<file path="src/rtl/dp_pkg.sv">
// Shared types and constants for the compare/add-subtract datapath sequencer.
package dp_pkg;

   localparam int N_A  = 8;
   localparam int AW_A = 3;
   localparam int AW_B = 2;

   localparam logic [AW_A-1:0] LAST_A = AW_A'(N_A - 1);

   localparam logic SEL_ADD = 1'b0;
   localparam logic SEL_SUB = 1'b1;

   typedef enum logic [2:0] {
      IDLE   = 3'd0,
      INIT   = 3'd1,
      LOAD_A = 3'd2,
      LOAD_B = 3'd3,
      EXEC   = 3'd4,
      WRITE  = 3'd5,
      DONE   = 3'd6
   } state_t;

endpackage

</file>
<file path="src/rtl/dp_sequencer.sv">
// Control FSM for the compare/add-subtract datapath: walks A (and wrapping B),
// picks sum or difference per element from the comparator sign, counts subtractions.
//
// state  | meaning
// -------+-----------------------------------------------------------
// IDLE   | waiting for start
// INIT   | clear A/B counters, reset subtraction count
// LOAD_A | load A operand register
// LOAD_B | load B operand register
// EXEC   | comparator sign settles; load result with live sel
// WRITE  | write result at addr_a, advance counters, test last element
// DONE   | one-cycle done pulse
module dp_sequencer
   import dp_pkg::*;
(
   input  logic            clk,
   input  logic            reset,
   input  logic            start,
   input  logic            sign,
   input  logic [AW_A-1:0] addr_a,
   output logic            clr_a,
   output logic            inc_a,
   output logic            clr_b,
   output logic            inc_b,
   output logic            ld_a,
   output logic            ld_b,
   output logic            ld_r,
   output logic            sel,
   output logic            we,
   output logic            busy,
   output logic            done,
   output logic [3:0]      sub_cnt
);

   state_t state, state_nxt;
   logic   sign_q;

   always_ff @(posedge clk or negedge reset) begin
      if (!reset) begin
         state <= IDLE;
      end else begin
         state <= state_nxt;
      end
   end

   always_comb begin
      state_nxt = state;
      case (state)
         IDLE:    if (start) state_nxt = INIT;
         INIT:    state_nxt = LOAD_A;
         LOAD_A:  state_nxt = LOAD_B;
         LOAD_B:  state_nxt = EXEC;
         EXEC:    state_nxt = WRITE;
         // addr_a is still the pre-increment index here
         WRITE:   state_nxt = (addr_a == LAST_A) ? DONE : LOAD_A;
         DONE:    state_nxt = IDLE;
         default: state_nxt = IDLE;
      endcase
   end

   always_comb begin
      clr_a = 1'b0;
      inc_a = 1'b0;
      clr_b = 1'b0;
      inc_b = 1'b0;
      ld_a  = 1'b0;
      ld_b  = 1'b0;
      ld_r  = 1'b0;
      sel   = SEL_ADD;
      we    = 1'b0;
      busy  = 1'b0;
      done  = 1'b0;
      case (state)
         INIT: begin
            clr_a = 1'b1;
            clr_b = 1'b1;
            busy  = 1'b1;
         end
         LOAD_A: begin
            ld_a = 1'b1;
            busy = 1'b1;
         end
         LOAD_B: begin
            ld_b = 1'b1;
            busy = 1'b1;
         end
         EXEC: begin
            ld_r = 1'b1;
            sel  = sign ? SEL_SUB : SEL_ADD;
            busy = 1'b1;
         end
         WRITE: begin
            we    = 1'b1;
            inc_a = 1'b1;
            inc_b = 1'b1;
            sel   = sign_q ? SEL_SUB : SEL_ADD;
            busy  = 1'b1;
         end
         DONE:    done = 1'b1;
         default: ;
      endcase
   end

   // sign_q holds the EXEC decision so sel stays stable through WRITE
   always_ff @(posedge clk or negedge reset) begin
      if (!reset) begin
         sign_q  <= 1'b0;
         sub_cnt <= 4'd0;
      end else begin
         if (state == INIT) begin
            sub_cnt <= 4'd0;
         end else if (state == EXEC && sign && sub_cnt != 4'hf) begin
            sub_cnt <= sub_cnt + 4'd1;
         end
         if (state == EXEC) begin
            sign_q <= sign;
         end
      end
   end

endmodule

</file>
<file path="config.mk">
export PLATFORM = ihp-sg13g2
export DESIGN_NAME = dp_sequencer
export DESIGN_NICKNAME = d
export VERILOG_FILES = /design/src/rtl/dp_pkg.sv /design/src/rtl/dp_sequencer.sv
export SDC_FILE = /design/constraint.sdc
export NUM_CORES = 1
export LEC_CHECK = 0
export BUFFER_PORTS_ARGS = -buffer_cell sg13g2_buf_2
export CAP_MARGIN = 20
export CORE_AREA = 18 18 81 84
export DETAILED_ROUTE_END_ITERATION = 10
export DIE_AREA = 0 0 99 102
export PLACE_DENSITY = 0.46
export SETUP_SLACK_MARGIN = 0.15
export SLEW_MARGIN = 20
export SYNTH_ARGS = -nofsm -noshare
export SYNTH_HDL_FRONTEND = slang
export SYNTH_SLANG_ARGS = --single-unit
</file>
<file path="constraint.sdc">
create_clock -name clk -period 2.3 [get_ports clk]
set_input_delay 0.23 -clock clk [delete_from_list [all_inputs] [get_ports clk]]
set_output_delay 0.23 -clock clk [all_outputs]
set_load 0.1 [all_outputs]
</file>
# Word level (Yosys, flattened, before mapping)
# Index checks and enable logic that the tools add are counted.
# W data, S select, Z words.
[totals]
ff_bits = 8
in_bits = 7
out_inout_bits = 15
elab_cells = 33
[classes]
n_addsub = 1
n_eq_ne = 9
muxes = 15
reduce_logical = 5
[op_table]
columns = ["op", "count"]
rows = [
  ["$pmux W3 S6", 1],
  ["$eq A3 B3 Y1 const B", 4],
  ["$mux W1", 9],
  ["$mux W4", 2],
  ["$eq A3 B2 Y1 const B", 2],
  ["$mux W3", 2],
  ["$reduce_or A5 Y1", 1],
  ["$add A4 B1 Y4 const B", 1],
  ["$ne A4 B4 Y1 const B", 1],
  ["$eq A3 B1 Y1 const B", 1],
  ["$logic_not A3 Y1", 1],
  ["$logic_and A1 B1 Y1", 2],
  ["$ne A2 B2 Y1 const B", 1],
  ["$pmux W1 S2", 1],
  ["$reduce_bool A2 Y1", 1],
]

# Longest topological paths before layout
# Gate-level depths: netlist (run 1).
[depth]
ltp_word = 5
mapped_depth = 4

# Least setup slack after synthesis (run 1)
# Ideal clock, no wire load.
[synth_timing]
path_kind = "register to output"
startpoint = "register state[0]"
endpoint = "output port sel"
arrival_ns = 1.611
slack_ns = 0.459
path_stages_with_launch = 5
path_cell_list = "dfrbpq_1 buf_16 nand2b_1 nor2_1 a21o_1"
[synth_between]
elab_chain_cells = 2
elab_cells_between_ends = 3
[synth_rtl]
columns = ["element", "line_no", "rtl"]
rows = [
  ["start: declaration", "dp_sequencer.sv:35", "state_t state, state_nxt;"],
  ["start signal: assignment", "dp_sequencer.sv:42", "state <= state_nxt;"],
  ["$eq A3 B3 Y1", "dp_sequencer.sv:73", "case (state)"],
  ["$pmux W1 S2 *", "dp_sequencer.sv:73", ""],
  ["end: declaration", "dp_sequencer.sv:28", "output logic sel,"],
]
# Every way passes the cells marked *; elsewhere a longest branch is shown, timed or not.

# Worst setup path after layout (run 1)
[layout_timing]
startpoint = "register state[2]"
endpoint = "output port sel"
# Same word-level chain as after synthesis.

==> results.py, run 1 <==
metrics = {
    "run_status": {
        "status": "completed",
    },
    "place": {
        "port_buffers": 21,
        "place_inst": 80,
        "hpwl_mm": 1.59,
        "dpl_cell_area_um2": 1070,
        "gp_congestion": 0.511,
        "place_ws_ns": 1.09,
    },
    "finish": {
        "final_util_pct": 27.2,
        "syn2layout_area_growth_pct": 13.8,
        "final_area_um2": 1090,
        "diodes": 0,
        "nets": 92,
        "instances_no_fill": 83,
        "drive_gt1_share_pct": 33.7,
    },
    "synthesis": {
        "yosys-top-cells-count": "8 x dfrbpq_1, 6 x a21oi_1, 5 x inv_1",
        "ys_seq_area_share_pct": 40.8,
        "muxShareOfSynthArea_pct": 1.89,
        "synth_comb_area_leader": "simple AND/OR/NAND/NOR gates",
        "syn_nets": 68,
        "ys_warn_count": 1,
        "syn-cell-area_um2": 960,
        "synth-compound-area-share_pct": 11.3,
        "synth.ff_latch_count": 8,
        "syn_avg_cell_area_um2": 15.7,
        "synthCells": 61,
        "synth.most_common_cell": "dfrbpq_1",
        "synth.top_cell.area_share_pct": 40.8,
        "synth_simple_gate_area_share_pct": 31.2,
        "yosysUniqueCellTypes": 24,
        "ys.flop_type": "dfrbpq_1",
        "synth_top_cell_by_area": "dfrbpq_1",
        "synth_xor_area_share_pct": 0,
        "synthTopCellsByArea": "dfrbpq_1 41%, a21oi_1 5.7%, buf_8 4.9%",
    },
    "timing": {
        "setup_violations": 0,
        "maxSlewHeadroom_pct": 91.3,
        "slew_viol_final": 0,
        "hold_viol": 0,
        "min_period_ns": 1.40,
        "period_share_pct": 60.9,
        "max_freq_mhz": 713,
        "whs_ns": 0.264,
        "skew_ns": 0.000209,
        "tightest_slew_ns": 0.218,
        "final.setup.worst_slack_ns": 0.898,
        "drv_fanout": 0,
        "rsz0062_at_grt": "false",
        "setup_tns_ns": 0,
    },
    "worst_setup_path": {
        "path_cells": "buf_1 > nor2b_1 > and2_1 > a21o_1 > buf_2",
        "ff2ff_path_depth": 4,
        "worst-setup-path-type": "flop to output port",
        "timing.rr.end": "sub_cnt[0]",
        "cp.required_ns": 2.07,
        "critPathSlowestCell": "dfrbpq_1",
        "r2r_slack_ns": 1.34,
        "crit_fanout": 8,
        "worstSetupStartpointType": "flop",
        "critPathCaptureType": "output port",
        "critical_path.top_delay_family": "buffers and inverters",
        "slowest_delay_ns": 0.24,
        "path_buf_inv": 2,
        "arrival_ns": 1.17,
        "r2r_start": "state[2]",
    },
    "die": {
        "die_w_um": 99,
        "initial_core_util_pct": 23.9,
        "io_pins": 22,
        "taps": 0,
        "num_rows": 17,
        "dieHeight_um": 102,
        "dieArea_um2": 10100,
        "coreArea_um2": 4010,
    },
    "global_route": {
        "metal3_usage_pct": 4.38,
        "grt.overflow.total": 0,
        "antenna_found_initial": 0,
        "grt-busiest-layer": "Metal2",
        "grt_use_metal2_pct": 7.99,
        "gr-usage-all-layers_pct": 3.00,
        "grt_pass1_wl_mm": 3.18,
        "grt_pass1_vias": 477,
        "grt.metal4_usage_pct": 0,
        "grt_max_degree": 9,
    },
    "clocking": {
        "cts_tree": "done",
        "cts_made_buffers": 3,
        "cts_buffer_depth": 2,
        "postCtsSetupRepairBufs": 0,
        "cts.clk_slew.worst_paths_ns": 0.05,
        "post_cts_resized": 0,
        "htreeDepth": 1,
        "cts_hold_buffers": 0,
        "clock_sinks": 8,
        "clk_latency_ns": 0.16,
        "cts_root_buf": "buf_2",
    },
    "detailed_routing": {
        "drcViolationCount": 0,
        "drt-initial-drc-count": 77,
        "via_per_inst": 5.73,
        "via_count": 476,
        "wl_per_cell_um": 23.8,
        "drtAntennaViolNets": 0,
        "wl_mm": 1.97,
        "firstDrtPassIters": 2,
    },
    "hold_path": {
        "min_path_type": "primary input to flop",
        "min_to": "state[0]",
        "holdPathStages": 3,
        "hold_path_startpoint": "start",
    },
    "flow_run": {
        "maxCapViolCount": 0,
    },
    "pwr": {
        "cellPowerDensity_nw_per_um2": 727,
        "ir_worst_vdd_uv": 2400,
        "power.total_mw": 0.794,
        "leakagePower_nw": 184,
    },
}
-- sequential cells by signal (all words and copies together), names as in the netlist --
register	count
sign_q	1
state	3
sub_cnt	4
-- layer usage --
metal	routed length [um]	share of wire, %	vias up
Metal1	-	-	256
Metal2	1070	54	214
Metal3	889	45	6
Metal4	10	0.51	0
Metal5	0	0	-
-- worst max-delay path by stage --
stage	from	to	slack, ns	depth (start not counted)
detailed placement	state[2]	sel	1.09	5
floorplan	state[0]	sel	0.46	4
finish	state[2]	sel	0.90	5
global placement	state[2]	sel	1.10	5
global route	state[2]	sel	0.75	5
CTS	state[2]	sel	0.89	5
-- power by group --
group | switching [mW] | internal [mW]
Combinational | 0.363 | 0.103
Sequential | 0.0221 | 0.248
Clock | 0.0317 | 0.0258
-- cells in the final DEF (no fill, tap or decap), types with 3 or more instances in the layout --
| master | n |
|---|---|
| nand2b_1 | 4 |
| nor3_1 | 4 |
| o21ai_1 | 3 |
| nor2_1 | 4 |
| inv_1 | 5 |
| nor2b_1 | 3 |
| buf_2 | 24 |
| buf_1 | 4 |
| a21oi_1 | 6 |
| dfrbpq_1 | 8 |
| nand4_1 | 3 |
-- area by class of cell --
class                   count  area [um2]
clock buffers               3        27.2
fillers                   292        2920
inverters                   5        27.2
multi-input cells          42         426
flip-flops and latches      8         392
repair buffers             25         220
-- worst register-to-register path, stage by stage, from the launching register on --
cell      delay [ns]
dfrbpq_1        0.24
buf_1           0.18
nor2b_1         0.20
and4_1          0.18
nor3_1          0.04
-- kinds of logic after synthesis --
| logic type | Yosys count |
|---|---|
| and+or+nand+nor | 30 |
| AOI/OAI and AO/OA | 11 |
| muxes | 1 |
| DFF | 8 |
| buffers and inverters | 11 |
(Power assumes the default switching activity.)
==> run 2, diff against run 1 <==
--- a/config.mk
+++ b/config.mk
@@ -10,7 +10,7 @@
 export CORE_AREA = 18 18 81 84
 export DETAILED_ROUTE_END_ITERATION = 10
 export DIE_AREA = 0 0 99 102
-export PLACE_DENSITY = 0.46
+export PLACE_DENSITY = 0.47
 export SETUP_SLACK_MARGIN = 0.15
 export SLEW_MARGIN = 20
 export SYNTH_ARGS = -nofsm -noshare
==> constraint.sdc (replaced) <==
create_clock -name clk -period 1.2 [get_ports clk]
set_input_delay 0.12 -clock clk [delete_from_list [all_inputs] [get_ports clk]]
set_output_delay 0.12 -clock clk [all_outputs]
set_load 0.1 [all_outputs]
==> results.py, run 2 (synthesis results as in run 1) <==
metrics = {
    "run_status": {
        "status": "completed",
    },
    "die": {
        "num_rows": 17,
        "initial_core_util_pct": 23.9,
        "dieHeight_um": 102,
        "dieArea_um2": 10100,
        "coreArea_um2": 4010,
        "io_pins": 22,
        "die_w_um": 99,
        "taps": 0,
    },
    "timing": {
        "period_share_pct": 83.1,
        "max_freq_mhz": 1000,
        "slew_viol_final": 0,
        "hold_viol": 0,
        "tightest_slew_ns": 0.216,
        "skew_ns": 0.00126,
        "min_period_ns": 0.997,
        "setup_violations": 0,
        "rsz0062_at_grt": "true",
        "maxSlewHeadroom_pct": 91.4,
        "drv_fanout": 0,
        "whs_ns": 0.153,
    },
    "clocking": {
        "cts_made_buffers": 3,
        "cts_root_buf": "buf_2",
        "clock_sinks": 8,
        "cts_hold_buffers": 0,
        "cts_tree": "done",
        "cts.clk_slew.worst_paths_ns": 0.05,
        "clk_latency_ns": 0.15,
        "htreeDepth": 1,
        "cts_buffer_depth": 2,
    },
    "worst_setup_path": {
        "worstSetupStartpointType": "flop",
        "crit_fanout": 5,
        "cp.required_ns": 1.08,
        "critical_path.top_delay_family": "simple AND/OR/NAND/NOR gates",
        "r2r_start": "state[1]",
        "path_cells": "nor2b_2 > and2_1 > buf_2",
        "slowest_delay_ns": 0.24,
        "critPathCaptureType": "output port",
        "crit_start": "state[2]",
        "arrival_ns": 0.88,
        "worst-setup-path-type": "flop to output port",
        "critPathSlowestCell": "dfrbpq_1",
        "path_buf_inv": 1,
    },
    "finish": {
        "final_common_cell": "buf_2",
        "syn2layout_area_growth_pct": 31.2,
        "regMostFlops": "sub_cnt",
        "instances_no_fill": 87,
        "layout_common_cells": "18 x buf_2, 7 x dfrbpq_1, 6 x nor2_2, 6 x buf_1",
        "nets": 95,
        "drive_gt1_share_pct": 47.1,
        "top_regs": "sub_cnt (4), state (3), sign_q (1)",
        "largest_register_ffs": 4,
        "diodes": 0,
        "fillers": 284,
        "final_util_pct": 31.4,
    },
    "global_route": {
        "antenna_found_initial": 0,
        "grt_max_degree": 9,
        "grt_pass1_vias": 467,
        "grt.overflow.total": 0,
        "gr-usage-all-layers_pct": 2.91,
        "grt_pass1_wl_mm": 3.04,
    },
    "detailed_routing": {
        "via_count": 471,
        "drtAntennaViolNets": 0,
        "drt-initial-drc-count": 28,
        "wl_per_cell_um": 22.9,
        "drcViolationCount": 0,
        "wl_mm": 1.99,
        "firstDrtPassIters": 4,
        "via_per_inst": 5.41,
    },
    "pwr": {
        "leakagePower_nw": 178,
        "ir_worst_vdd_uv": 5960,
        "cellPowerDensity_nw_per_um2": 1380,
        "power.total_mw": 1.74,
    },
    "hold_path": {
        "hold_path_startpoint": "start",
        "min_path_type": "primary input to flop",
    },
    "place": {
        "hpwl_mm": 1.55,
        "place_inst": 81,
        "port_buffers": 21,
        "gp_congestion": 0.494,
    },
    "flow_run": {
        "maxCapViolCount": 0,
    },
}
run 2: worst register-to-register path, delay by kind of cell (launching register included):
kind                   cells  stage delay (ns)
flip-flops                 1             0.21
AO/OA/AOI/OAI              1             0.17
AND/OR/NAND/NOR            2             0.21
buffers and inverters      1             0.13
run 2: repair_timing:
item | 4_1_cts | 5_1_grt
endpoints found under the setup margin | 7 | 10
pin swaps | 0 | 0
gates cloned | 0 | 0
setup buffers | 2 | 0
resized for setup | 11 | 9
hold endpoints to repair | 0 | 0
run 2: final timing paths:
path                         endpoint  slack (ns)  cells after the start
setup / recovery                 done        0.20                      3
hold / removal               state[0]        0.15                      3
setup reg to reg           sub_cnt[1]        0.32                      4
hold reg to reg                sign_q        0.33                      1
max in group asynchronous      sign_q        0.96                      1
min in group asynchronous    state[0]        0.22                      1
run 2: final cells by class:
type	instances	area, um2	share of cell area [%]
Clock buffer	4	34.5	2.74
Multi-Input combinational cell	42	470	37.3
Inverter	5	27.2	2.16
Timing Repair Buffer	28	334	26.5
Sequential cell	8	394	31.3
run 2: per-layer routing:
metal / GRT usage [%] / vias up / wire length, um
Metal1: - / 263 / -
Metal2: 7.15 / 201 / 1050
Metal4: 0 / 0 / 59
Metal5: 0 / - / 0
Metal3: 4.72 / 7 / 890
run 2: power breakdown:
group / internal [mW] / switching, mW
clock: 0.0588 / 0.0600
combinational: 0.350 / 0.729
sequential: 0.479 / 0.0598
run 2: through the flow:
step                setup slack, ns  setup TNS, ns  instance area, um2
CTS                           0.153              0                1200
finish                        0.203              0                1260
floorplan                    -0.111         -0.271                 996
global placement              0.248              0                1090
detailed placement            0.251              0                1090
global route                  0.138              0                1260
==> run 3, diff against run 2 <==
==> constraint.sdc (replaced) <==
create_clock -name clk -period 0.9 [get_ports clk]
set_input_delay 0.09 -clock clk [delete_from_list [all_inputs] [get_ports clk]]
set_output_delay 0.09 -clock clk [all_outputs]
set_load 0.1 [all_outputs]
==> results.py, run 3 (synthesis results as in run 1) <==
metrics = {
    "detailed_routing": {
        "drt-initial-drc-count": 67,
        "wl_per_cell_um": 22.6,
        "drtAntennaViolNets": 0,
        "firstDrtPassIters": 4,
        "top_layer_used": "Metal5",
        "drcViolationCount": 0,
        "wl_metal2_mm": 1.29,
        "via_per_inst": 5.53,
        "metal4WireLength_um": 110,
        "wl_mm": 2.38,
        "wl_metal3_um": 971,
        "via_count": 581,
    },
    "place": {
        "dpl_cell_area_um2": 1500,
        "place_inst": 84,
        "port_buffers": 21,
        "place_ws_ns": 0.0653,
        "gp_congestion": 0.520,
        "hpwl_mm": 1.78,
    },
    "die": {
        "initial_core_util_pct": 23.9,
        "num_rows": 17,
        "dieArea_um2": 10100,
        "coreArea_um2": 4010,
        "dieHeight_um": 102,
        "io_pins": 22,
        "die_w_um": 99,
        "taps": 0,
    },
    "worst_setup_path": {
        "path_cells": "nand2b_2 > nor2_2 > buf_4 > buf_16",
        "cp.required_ns": 0.81,
        "critPathSlowestCell": "dfrbpq_2",
        "slowest_delay_ns": 0.22,
        "arrival_ns": 0.84,
        "worst-setup-path-type": "flop to output port",
        "critical_path.top_delay_family": "buffers and inverters",
        "path_buf_inv": 2,
        "critPathCaptureType": "output port",
        "worstSetupStartpointType": "flop",
        "crit_fanout": 6,
    },
    "timing": {
        "rsz0062_at_grt": "true",
        "drv_fanout": 0,
        "period_share_pct": 103,
        "hold_viol": 0,
        "maxSlewHeadroom_pct": 91.4,
        "skew_ns": 0.0000615,
        "final.setup.worst_slack_ns": -0.0280,
        "max_freq_mhz": 1080,
        "setup_violations": 4,
        "whs_ns": 0.127,
        "slew_viol_final": 0,
        "tightest_slew_ns": 0.216,
        "min_period_ns": 0.928,
        "setup_tns_ns": -0.110,
    },
    "global_route": {
        "grt_pass1_vias": 543,
        "antenna_found_initial": 0,
        "grt_pass1_wl_mm": 3.51,
        "gr-usage-all-layers_pct": 3.30,
        "grt.overflow.total": 0,
        "grt_max_degree": 9,
    },
    "hold_path": {
        "min_path_type": "primary input to flop",
    },
    "clocking": {
        "cts_buffer_depth": 2,
        "cts_made_buffers": 3,
        "cts_root_buf": "buf_2",
        "clk_latency_ns": 0.15,
        "htreeDepth": 1,
        "clock_sinks": 8,
        "cts_tree": "done",
        "cts.clk_slew.worst_paths_ns": 0.05,
    },
    "finish": {
        "regArea_um2": 405,
        "final_util_pct": 45.7,
        "multi_input_area_um2": 492,
        "largest_register_ffs": 4,
        "fillers": 234,
        "drive_gt1_share_pct": 58.1,
        "regMostFlops": "sub_cnt",
        "final_area_um2": 1830,
        "instances_no_fill": 105,
        "syn2layout_area_growth_pct": 90.7,
        "nets": 113,
        "layout_common_cells": "15 x buf_2, 15 x buf_1, 10 x buf_16",
        "top_regs": "sub_cnt (4), state (3), sign_q (1)",
        "diodes": 0,
    },
    "pwr": {
        "clkPwrFrac_pct": 5.1,
        "power.total_mw": 3.08,
        "net-switching-power_mw": 1.28,
        "ir_worst_vdd_uv": 12700,
        "p_int_mw": 1.80,
        "seq_power_share_pct": 24.0,
        "p_comb_share_pct": 70.9,
        "leakagePower_nw": 161,
        "sw_frac_of_total_pct": 41.6,
        "cellPowerDensity_nw_per_um2": 1680,
    },
    "run_status": {
        "violations": "setup timing",
        "status": "finished with violations",
    },
    "flow_run": {
        "maxCapViolCount": 0,
    },
}
## run 3: cell count changes in the layout (fill, tap and decap cells not counted), moves of 2 or more
cell and delta:
buf_2 -3, buf_16 +10, dfrbpq_1 -6, buf_8 +2, dfrbpq_2 +6, buf_1 +9
## run 3: metal layers
metal	vias up	GRT usage (%)
Metal4	2	0.141
Metal3	27	4.76
Metal1	300	-
Metal2	252	8.70
Metal5	-	0
## run 3: worst paths after layout
path / cells past startpoint / endpoint / startpoint / slack (ns)
worst min-delay path: 3 / state[0] / start / 0.13
worst max-delay path: 4 / we / state[1] / -0.03
min in group asynchronous: 1 / sub_cnt[0] / reset / 0.20
max in group asynchronous: 1 / state[1] / reset / 0.68
worst max register to register: 7 / sub_cnt[1] / state[2] / 0.05
worst min register to register: 2 / sub_cnt[3] / sub_cnt[3] / 0.32
## run 3: worst reg2reg max path, stage delays in order, from the launching register on
cell	delay, ns
dfrbpq_2	0.21
buf_8	0.08
buf_1	0.07
nor2_2	0.04
buf_8	0.08
buf_8	0.08
buf_8	0.07
a221oi_1	0.08
## run 3: power by group through the flow
stage          Sequential (mW)  Combinational, mW  Clock [mW]
6_report                 0.740               2.19       0.156
5_1_grt                  0.751               2.28       0.181
4_1_cts                  0.729               1.88       0.164
3_5_place_dp             0.738               1.72           0
3_3_place_gp             0.736               1.72           0
2_1_floorplan            0.819               1.06           0
## run 3: layout make-up
cell class | instances | share of cell area [%]
Timing Repair Buffer | 46 | 47.7
Clock buffer | 4 | 1.88
Inverter | 5 | 1.49
Multi-Input combinational cell | 42 | 26.9
Sequential cell | 8 | 22.1
## run 3: repair_timing
action | 4_1_cts | 5_1_grt
gates resized for setup | 13 | 14
endpoints found under the setup margin | 16 | 17
hold buffers | 0 | 0
pin swaps | 3 | 8
setup buffers | 8 | 9
